### src/rtl/cpu_ctrl.sv
// cpu_ctrl: fetch/decode/execute sequencer for the 8-bit-address,
// 16-bit-data accumulator machine. The state register and the
// retired-instruction counter are the only storage. All datapath strobes
// are decoded combinationally from the state, the IR opcode and acc_zero.
module cpu_ctrl #(
    parameter int OP_W  = 4,
    parameter int CNT_W = 8
) (
    input  logic             clk,
    input  logic             reset,
    input  logic             run,
    input  logic [15:0]      ir,
    input  logic             acc_zero,
    output logic [2:0]       cs,
    output logic             addr_sel,
    output logic             pc_inc,
    output logic             pc_ld,
    output logic             ir_ld,
    output logic             ram_we,
    output logic             acc_ld,
    output logic [1:0]       alu_op,
    output logic             out_ld,
    output logic             illegal,
    output logic             halted,
    output logic [CNT_W-1:0] inst_count
);

    typedef enum logic [2:0] {
        S_IDLE   = 3'b000,
        S_FETCH1 = 3'b001,
        S_FETCH2 = 3'b010,
        S_DECODE = 3'b011,
        S_EXEC1  = 3'b100,
        S_EXEC2  = 3'b101,
        S_HALT   = 3'b111
    } state_t;

    localparam logic [OP_W-1:0] OP_NOP   = OP_W'(4'h0);
    localparam logic [OP_W-1:0] OP_LOAD  = OP_W'(4'h1);
    localparam logic [OP_W-1:0] OP_STORE = OP_W'(4'h2);
    localparam logic [OP_W-1:0] OP_ADD   = OP_W'(4'h3);
    localparam logic [OP_W-1:0] OP_SUB   = OP_W'(4'h4);
    localparam logic [OP_W-1:0] OP_JMP   = OP_W'(4'h5);
    localparam logic [OP_W-1:0] OP_JZ    = OP_W'(4'h6);
    localparam logic [OP_W-1:0] OP_OUT   = OP_W'(4'h7);
    localparam logic [OP_W-1:0] OP_HALT  = OP_W'(4'hF);

    state_t            cs_q;
    state_t            cs_d;
    logic [CNT_W-1:0]  count_q;
    logic [OP_W-1:0]   op_s;
    logic              finish_s;
    logic              op_illegal_s;
    logic              unused_ir_s;

    assign op_s        = ir[15 -: OP_W];
    assign unused_ir_s = ^ir[15-OP_W:0];

    // Opcodes outside the defined set decode as NOP but raise illegal.
    function automatic logic is_illegal(input logic [OP_W-1:0] op);
        logic r;
        case (op)
            OP_NOP, OP_LOAD, OP_STORE, OP_ADD, OP_SUB,
            OP_JMP, OP_JZ, OP_OUT, OP_HALT: r = 1'b0;
            default:                        r = 1'b1;
        endcase
        return r;
    endfunction

    assign op_illegal_s = is_illegal(op_s);

    // Next-state selection and detection of the instruction's final cycle.
    always_comb begin
        cs_d     = S_IDLE;
        finish_s = 1'b0;
        case (cs_q)
            S_IDLE: begin
                if (run) begin
                    cs_d = S_FETCH1;
                end else begin
                    cs_d = S_IDLE;
                end
            end
            S_FETCH1: cs_d = S_FETCH2;
            S_FETCH2: cs_d = S_DECODE;
            S_DECODE: begin
                case (op_s)
                    OP_LOAD, OP_STORE, OP_ADD, OP_SUB: cs_d = S_EXEC1;
                    OP_HALT:                           cs_d = S_HALT;
                    default:                           finish_s = 1'b1;
                endcase
            end
            S_EXEC1: begin
                if (op_s == OP_STORE) begin
                    finish_s = 1'b1;
                end else begin
                    cs_d = S_EXEC2;
                end
            end
            S_EXEC2: finish_s = 1'b1;
            S_HALT:  cs_d = S_HALT;
            default: cs_d = S_IDLE;
        endcase
        // An instruction's last cycle samples run to decide whether to continue.
        if (finish_s) begin
            if (run) begin
                cs_d = S_FETCH1;
            end else begin
                cs_d = S_IDLE;
            end
        end else begin
            cs_d = cs_d;
        end
    end

    // State register and retired-instruction counter.
    always_ff @(posedge clk or posedge reset) begin
        if (reset) begin
            cs_q    <= S_IDLE;
            count_q <= {CNT_W{1'b0}};
        end else begin
            cs_q <= cs_d;
            if (finish_s) begin
                count_q <= count_q + CNT_W'(1);
            end
        end
    end

    // Strobe decode; every strobe is low unless the current state asks for it.
    always_comb begin
        addr_sel = 1'b0;
        pc_inc   = 1'b0;
        pc_ld    = 1'b0;
        ir_ld    = 1'b0;
        ram_we   = 1'b0;
        acc_ld   = 1'b0;
        alu_op   = 2'b00;
        out_ld   = 1'b0;
        illegal  = 1'b0;
        halted   = 1'b0;
        case (cs_q)
            S_FETCH1: addr_sel = 1'b0;
            S_FETCH2: begin
                ir_ld  = 1'b1;
                pc_inc = 1'b1;
            end
            S_DECODE: begin
                illegal = op_illegal_s;
                case (op_s)
                    OP_JMP:  pc_ld  = 1'b1;
                    OP_JZ:   pc_ld  = acc_zero;
                    OP_OUT:  out_ld = 1'b1;
                    default: pc_ld  = 1'b0;
                endcase
            end
            S_EXEC1: begin
                addr_sel = 1'b1;
                ram_we   = (op_s == OP_STORE);
            end
            S_EXEC2: begin
                addr_sel = 1'b1;
                acc_ld   = 1'b1;
                case (op_s)
                    OP_ADD:  alu_op = 2'b01;
                    OP_SUB:  alu_op = 2'b10;
                    default: alu_op = 2'b00;
                endcase
            end
            S_HALT:  halted = 1'b1;
            default: halted = 1'b0;
        endcase
    end

    assign cs         = cs_q;
    assign inst_count = count_q;

endmodule
### config.mk
export PLATFORM = ihp-sg13g2
export DESIGN_NAME = cpu_ctrl
export DESIGN_NICKNAME = d
export VERILOG_FILES = /design/src/rtl/cpu_ctrl.sv
export SDC_FILE = /design/constraint.sdc
export NUM_CORES = 1
export LEC_CHECK = 0
export BUFFER_PORTS_ARGS = -buffer_cell sg13g2_buf_4
export CORE_AREA = 20 20 83 86
export DETAILED_ROUTE_END_ITERATION = 16
export DIE_AREA = 0 0 103 106
export MAX_ROUTING_LAYER = Metal4
export PLACE_DENSITY = 0.74
export SYNTH_ARGS = -nofsm -noshare
export SYNTH_HDL_FRONTEND = slang
export SYNTH_SLANG_ARGS = --single-unit
### constraint.sdc
create_clock -name clk -period 0.9 [get_ports clk]
set_clock_uncertainty 0.05 [all_clocks]
set_input_delay 0.045 -clock clk [delete_from_list [all_inputs] [get_ports clk]]
set_output_delay 0.045 -clock clk [all_outputs]
set_load 0.02 [all_outputs]
==> results of run 1 <==
==> cell type report <==
class                      instances  area [µm²]  share of cell area
multi-input combinational         59         680               0.322
clock buffer                       3        27.2              0.0129
clock inverter                     1        5.44             0.00258
sequential                        11         544               0.258
inverter                           5        38.1              0.0180
timing repair buffer              71         818               0.387
==> logic make-up after synthesis <==
family / Yosys count / synth area share
and+or+nand+nor: 43 / 0.328
muxes: 1 / 0.0144
AOI/OAI and AO/OA: 7 / 0.0618
buffers and inverters: 9 / 0.0776
DFF: 11 / 0.427
xor gates and xnor gates: 8 / 0.0920
==> registers in the layout, indices dropped and copies added, names as in the netlist <==
register    count
cs              3
inst_count      8
==> through the flow <==
stage / std cells / hold slack (ns) / TNS [ns] / utilization
global placement: 138 / 0.190 / -1.11 / 0.506
finish: 150 / 0.0119 / -2.63 / 0.560
CTS: 147 / 0.0142 / -2.03 / 0.540
floorplan: 79 / 0.102 / -1.17 / -
detailed placement: 138 / 0.193 / -1.41 / 0.506
global route: 150 / 0.0198 / -4.24 / 0.560
==> worst max-delay path, stage by stage (launching register included) <==
cell and delay, ns:
dfrbpq_2 0.22, buf_1 0.07, buf_2 0.07, nor2b_2 0.12
nand4_1 0.14, nor2_1 0.11, buf_4 0.12
==> how the worst max path moves through the flow <==
stage	from	to	slack [ns]
after floorplan	cs[2]$_DFF_PP0_	inst_count[2]$_DFFE_PP0P_	-0.16
after global placement	ir[13]	inst_count[2]$_DFFE_PP0P_	-0.16
after detailed placement	ir[13]	inst_count[2]$_DFFE_PP0P_	-0.23
after CTS	cs[1]$_DFF_PP0_	inst_count[2]$_DFFE_PP0P_	-0.19
after global routing	cs[1]$_DFF_PP0_	inst_count[2]$_DFFE_PP0P_	-0.30
final	cs[1]$_DFF_PP0_	out_ld	-0.21
==> power groups by stage <==
stage	registers (mW)	clock network, mW	logic (mW)
after floorplan	1.16	0	0.592
after global placement	1.03	0	1.27
after detailed placement	1.03	0	1.32
after CTS	1.02	0.174	1.40
after global routing	1.04	0.191	1.68
final	1.02	0.174	1.55
==> what timing repair did <==
| action | in CTS | in global routing |
|---|---|---|
| gates resized for setup | 10 | 8 |
| setup buffers | 6 | 8 |
| pin swaps | 5 | 7 |
| endpoints found under the setup margin | 18 | 22 |
| cloned | 0 | 0 |
| hold buffers | 0 | 0 |
==> routing by layer <==
metal   global-route usage  routed length, µm
Metal2               0.120               1730
Metal3              0.0662               1470
Metal4             0.00276                145
Metal5                   -                  0
==> synth_stat cells (all sizes together) <==
cell type  number  area share
a21o            1       0.010
a21oi           2       0.014
a221oi          2       0.023
and2            2       0.014
and3            3       0.030
and4            1       0.013
buf             4       0.055
dfrbpq         11        0.43
inv             5       0.023
mux2            1       0.014
nand2           5       0.032
nand2b          7       0.055
nand3           1      0.0072
nand3b          2       0.020
nand4           1      0.0086
nor2            8       0.046
nor2b           5       0.036
nor3            5       0.042
nor4            2       0.017
o21ai           2       0.014
or2             1      0.0072
xnor2           6       0.069
xor2            2       0.023
==> impl_metrics.ini, run 1 <==
[drt]
post-route-drc-count = 0
wl_per_cell_um = 22.3
vias = 808
drtIter0Drc = 64
antenna_left = 0
dr.pass1.iters = 4
viasPerCell = 5.39
routed_wl_mm = 3.34

[sta]
min_period_ns = 1.11
drv_fanout = 0
finalHoldViolations = 0
maxSlewViolCount = 0
rsz0062_at_grt = true
max_slew_margin = 0.904
fmax_mhz = 900
worst_slack_ns = -0.212
setup_viol_count_final = 18
tightest_slew_ns = 0.240
finalCritPeriodShare = 1.24

[critical_path]
rr_endpoint = inst_count[6]$_DFFE_PP0P_
path_max_fanout = 4
cp-end-kind = output port
critPathArrivalTime_ns = 1.02
required_ns = 0.81
criticalPathCategory = reg2out
rr_worst_depth = 7
cp-start-kind = flop
reg2reg_from = cs[1]$_DFF_PP0_
rrSetupSlack_ns = -0.20

[floorplan]
die_width_um = 103
well_tap_count = 0
rows = 16
start_util = 0.335
num_io_pins = 42
die-area_um2 = 10900
die_y_um = 106
coreArea_um2 = 3770

[power]
swShare = 0.323
p_switching_uw = 886
clock_power_share = 0.063
finalPower_mw = 2.75
power.internal_mw = 1.86
vdd_drop_max_uv = 26000
combPwrFrac = 0.564
seq_power_share = 0.373
p_per_area_nw_per_um2 = 1300
p_leak_nw = 123

[synthesis]
ys_warn_count = 1
ys_ff_latch = 11
ys_seq_area_frac = 0.427
syn_avg_cell_area_um2 = 16.0
synth_fp_nets = 99
yosysUniqueCellTypes = 29
syn-instance-count = 79
synth_area_um2 = 1260

[global_route]
grt_max_degree = 9
antenna_found_initial = 0
track_usage = 0.0632
grt-ovfl-total = 0
grt_pass1_vias = 814
grt_pass1_wl_mm = 5.34

[finish]
layout_common_cells = 37 x buf_1, 23 x buf_4, 8 x dfrbpq_1, 8 x buf_8, 7 x nor2_1
area_growth_pct = 67.4
insertedDiodeCount = 0
final_common_cell = buf_1
drive_above_1_share = 0.360
fill_cells = 203
final_area_um2 = 2110
final_nets = 171

[clock_tree]
htree_levels = 1
clk_pin_slew_worst_paths_ns = 0.06
cts_sinks = 11
worstSkewPairLatency_ns = 0.17
root_buffer = buf_2
cts_made_buffers = 3
cts_tree = done
clockBufferDepth = 2

[place]
gp_congestion = 0.681
hpwl_mm = 2.73
pre_cts_slack_ns = -0.228
placed_cell_area_um2 = 1910
port_buffers = 29

[run]
drv_cap = 0

[hold_path]
hp-start = run
holdPathEnd = cs[0]$_DFF_PP0_
whs_path_depth = 3
hp-class = in2reg

[outcome]
outcome = complete, but fails checks
violations = negative setup slack
Note: power is estimated with default switching activity, not from simulation.
==> run 2: changes to the inputs <==
Settings changed: GPL_TIMING_DRIVEN from default to 0, PLACE_DENSITY 0.74 to 0.71.
Clock period 0.9 ns to 1.3 ns, I/O delays scaled along.
==> run 2 against run 1 <==
The run now ends clean. Register-to-register slack gained 0.30 ns. Highest routed layer unchanged. Clock-buffer cell count is the same. Wire length shrank 15%. Die area is the same. Non-clock buffer count shrank 27. Combinational power shrank 40%. Hold slack gained 0.0079 ns. Clock power shrank 32%. First-iteration DRC count shrank 28%. Setup slack gained 0.31 ns.
==> impl_metrics.ini, run 2 (same netlist as run 1, synthesis figures left out) <==
[outcome]
outcome = finished, final reports clean

[critical_path]
crit_chain = buf_8 > buf_8 > nand2_2 > nor3_2 > a221oi_1 > buf_4 > buf_8 > nor3_2 > xor2_1
critPathArrivalTime_ns = 1.21
cp-end-kind = flop
crit_buf_inv = 4
cp_common_cell = buf_8
required_ns = 1.30
cp_top_family = buffers and inverters
path_max_fanout = 8
slowest_stage = dfrbpq_2
cp-start-kind = flop
max_stage_delay_ns = 0.21
criticalPathCategory = reg2reg

[clock_tree]
root_buffer = buf_2
cts.hold.buffers_added = 0
clockBufferDepth = 2
clk_pin_slew_worst_paths_ns = 0.07
htree_levels = 1
cts_sinks = 11
cts_tree = done
cts_made_buffers = 3
worstSkewPairLatency_ns = 0.17

[finish]
final_nets = 144
drive_above_1_share = 0.407
final_common_cell = buf_4
final_area_um2 = 1870
fill_cells = 222
insertedDiodeCount = 0
largest_reg_flops = 8
layout_common_cells = 30 x buf_4, 9 x buf_1, 8 x nor2_1, 8 x dfrbpq_1
area_growth_pct = 48.1

[drt]
wl_metal2_mm = 1.45
vias = 672
route.metal4.wl_um = 55
antenna_left = 0
routed_wl_mm = 2.86
wl_per_cell_um = 23.2
viasPerCell = 5.46
post-route-drc-count = 0
metal3_length_mm = 1.35
drtIter0Drc = 46
dr.pass1.iters = 2

[floorplan]
start_util = 0.335
rows = 16
die-area_um2 = 10900
coreArea_um2 = 3770
num_io_pins = 42
die_width_um = 103
die_y_um = 106
well_tap_count = 0

[global_route]
grt_pass1_vias = 652
grt-ovfl-total = 0
track_usage = 0.0512
grt_max_degree = 9
antenna_found_initial = 0
grt_pass1_wl_mm = 4.36

[place]
port_buffers = 29
gp_congestion = 0.687
hpwl_mm = 2.20
placed_cell_area_um2 = 1710

[hold_path]
hp-class = in2reg

[sta]
min_period_ns = 1.20
maxSlewViolCount = 0
tightest_slew_ns = 0.226
drv_fanout = 0
finalCritPeriodShare = 0.926
finalHoldViolations = 0
fin_tns_setup_ns = 0
rsz0062_at_grt = false
max_slew_margin = 0.910
fmax_mhz = 830
setup_viol_count_final = 0

[power]
p_leak_nw = 135
vdd_drop_max_uv = 11700
p_per_area_nw_per_um2 = 955

[run]
drv_cap = 0
[run 2: cell count changes in the layout (fill, tap and decap cells not counted), moves of 2 or more]
cell	previous run	this run
buf_1	37	9
buf_4	23	30
buf_2	6	3
buf_8	8	5
inv_2	0	2
inv_4	2	0
nor2b_1	3	5
nor2b_2	2	0
nor4_1	0	2
nor4_2	2	0
[run 2: worst paths after layout]
kind	slack, ns	cells past startpoint	endpoint	from
min in group asynchronous	0.12	2	inst_count[5]$_DFFE_PP0P_	reset
max in group asynchronous	0.78	3	inst_count[3]$_DFFE_PP0P_	reset
min	0.02	3	cs[0]$_DFF_PP0_	run
max	0.1	9	inst_count[7]$_DFFE_PP0P_	cs[0]$_DFF_PP0_
max reg2reg	0.1	9	inst_count[7]$_DFFE_PP0P_	cs[0]$_DFF_PP0_
min reg2reg	0.24	1	inst_count[7]$_DFFE_PP0P_	inst_count[7]$_DFFE_PP0P_
[run 2: where the power goes]
part / internal (mW) / switching (mW) / total (mW)
sequential: 0.649 / 0.0916 / 0.740
combinational: 0.539 / 0.390 / 0.929
clock: 0.0484 / 0.0697 / 0.118
[run 2: final cells by class]
class	instances	area, µm²	share of cell area
inverter	5	30.8	0.0165
clock inverter	1	5.44	0.00291
timing repair buffer	40	550	0.294
clock buffer	3	27.2	0.0145
buffer	4	68.9	0.0369
sequential	11	544	0.291
multi-input combinational	59	644	0.344
[run 2: worst register-to-register path: cells and delay by family, from the launching register on]
family | cells | stage delay, ns
buf+inv | 4 | 0.32
simple gates | 3 | 0.29
flops | 1 | 0.21
xor+xnor | 1 | 0.11
compound gates | 1 | 0.10
[run 2: layer usage]
| metal | part of all wire | vias up | global-route usage |
|---|---|---|---|
| Metal5 | 0 | - | - |
| Metal4 | 0.019 | 0 | 0.00184 |
| Metal3 | 0.47 | 10 | 0.0560 |
| Metal2 | 0.51 | 303 | 0.0938 |
| Metal1 | - | 359 | - |
[run 2: what timing repair did]
| action | CTS | global route |
|---|---|---|
| resized for setup | 11 | 5 |
| pin swaps | 0 | 5 |
| setup buffers | 0 | 7 |
| cloned | 0 | 0 |
| endpoints found under the setup margin | 9 | 7 |
[run 2: through the flow]
stage	cells	hold slack [ns]	power [mW]	util	setup slack [ns]
floorplan	79	0.122	1.19	-	0.0948
global placement	108	0.194	1.51	0.446	0.156
finish	123	0.0198	1.79	0.496	0.0958
CTS	116	0.0179	1.70	0.474	0.0160
detailed placement	112	0.200	1.54	0.454	-0.178
global route	123	0.0254	1.88	0.496	0.0128
==> run 3: changes to the inputs <==
==> constraint.sdc (replaced) <==
create_clock -name clk -period 1.3 [get_ports clk]
set_clock_uncertainty 0.05 [all_clocks]
set_input_delay 0 -clock clk [delete_from_list [all_inputs] [get_ports clk]]
set_output_delay 0 -clock clk [all_outputs]
set_load 0.02 [all_outputs]
==> run 3 against run 2 <==
Fmax hardly changed. Critical path type unchanged. Highest routed layer unchanged. Critical path depth stayed put. Design area is 0.87% higher.
==> impl_metrics.ini, run 3 (same netlist as run 1, synthesis figures left out) <==
[global_route]
grt_pass1_wl_mm = 4.36
grt-ovfl-total = 0
grt_max_degree = 9
track_usage = 0.0513
grt_pass1_vias = 660
antenna_found_initial = 0

[power]
p_per_area_nw_per_um2 = 947
p_leak_nw = 134
vdd_drop_max_uv = 11700

[clock_tree]
htree_levels = 1
root_buffer = buf_2
clockBufferDepth = 2
cts_tree = done
worstSkewPairLatency_ns = 0.16
cts_sinks = 11
clk_pin_slew_worst_paths_ns = 0.06
cts_made_buffers = 3

[sta]
finalHoldViolations = 0
finalCritPeriodShare = 0.926
rsz0062_at_grt = false
max_slew_margin = 0.910
maxSlewViolCount = 0
drv_fanout = 0
min_period_ns = 1.20
fmax_mhz = 831
setup_viol_count_final = 0
tightest_slew_ns = 0.225
holdWs_ns = 0.0535
fin_tns_setup_ns = 0

[place]
hpwl_mm = 2.20
gp_congestion = 0.687
port_buffers = 29

[critical_path]
required_ns = 1.30
cp-end-kind = flop
path_max_fanout = 8
crit_chain = buf_8 > buf_8 > nand2_2 > nor3_2 > a221oi_1 > buf_4 > buf_8 > nand3b_1 > xnor2_1
criticalPathCategory = reg2reg
cp-start-kind = flop
crit_buf_inv = 4
slowest_stage = dfrbpq_2
max_stage_delay_ns = 0.21
cp_common_cell = buf_8
cp_top_family = buffers and inverters
critPathArrivalTime_ns = 1.21
rrSetupSlack_ns = 0.1

[floorplan]
die_y_um = 106
num_io_pins = 42
die_width_um = 103
well_tap_count = 0
rows = 16
coreArea_um2 = 3770
die-area_um2 = 10900
start_util = 0.335

[finish]
final_nets = 145
largest_reg_flops = 8
area_growth_pct = 49.4
layout_common_cells = 30 x buf_4, 9 x buf_1, 8 x nor2_1, 8 x dfrbpq_1
drive_above_1_share = 0.403
insertedDiodeCount = 0
final_common_cell = buf_4

[run]
drv_cap = 0

[drt]
wl_per_cell_um = 23.1
drtIter0Drc = 47
vias = 667
post-route-drc-count = 0
dr.pass1.iters = 2
antenna_left = 0
routed_wl_mm = 2.86
viasPerCell = 5.38

[outcome]
outcome = finished, final reports clean

[hold_path]
hp-class = in2async
-- run 3: report_power, final --
group          switching, mW  internal, mW
clock                 0.0693        0.0484
sequential            0.0916         0.649
combinational          0.389         0.540
total                  0.550          1.24
-- run 3: path summary, 6_finish.rpt --
| check | endpoint | cells after the start | start |
|---|---|---|---|
| worst max-delay path | inst_count[4]$_DFFE_PP0P_ | 9 | cs[0]$_DFF_PP0_ |
| worst min-delay path | inst_count[5]$_DFFE_PP0P_ | 2 | reset |
| min in group clk | cs[2]$_DFF_PP0_ | 4 | ir[15] |
| max in group asynchronous | inst_count[3]$_DFFE_PP0P_ | 3 | reset |
| worst min register to register | inst_count[7]$_DFFE_PP0P_ | 1 | inst_count[7]$_DFFE_PP0P_ |
| worst max register to register | inst_count[4]$_DFFE_PP0P_ | 9 | cs[0]$_DFF_PP0_ |
-- run 3: repair_timing --
action,in CTS,in global routing
setup buffers,0,7
endpoints found under the hold margin,1,0
pin swaps,0,5
gates resized for setup,11,5
setup endpoints to repair,9,7
hold buffers,1,0
-- run 3: layout make-up --
type                       count  area [µm²]
clock inverter                 1        5.44
clock buffer                   3        27.2
timing repair buffer          41         566
inverter                       5        30.8
fill                         220        1890
buffer                         4        68.9
multi-input combinational     59         644
sequential                    11         544
-- run 3: layer usage --
layer / global-route usage / vias up / routed length [µm]
Metal1: - / 362 / -
Metal2: 0.0924 / 294 / 1440
Metal3: 0.0560 / 11 / 1350
Metal4: 0.00368 / 0 / 69
Metal5: - / - / 0
-- run 3: stage by stage --
step                total power, mW  std cells  setup slack [ns]  utilization  area [µm²]
floorplan                      1.19         79            0.0948            -        1260
global placement               1.51        108             0.156        0.446        1680
detailed placement             1.54        112            -0.178        0.454        1710
CTS                            1.71        117            0.0160        0.478        1810
global route                   1.88        124            0.0128        0.500        1890
finish                         1.79        124            0.0966        0.500        1890
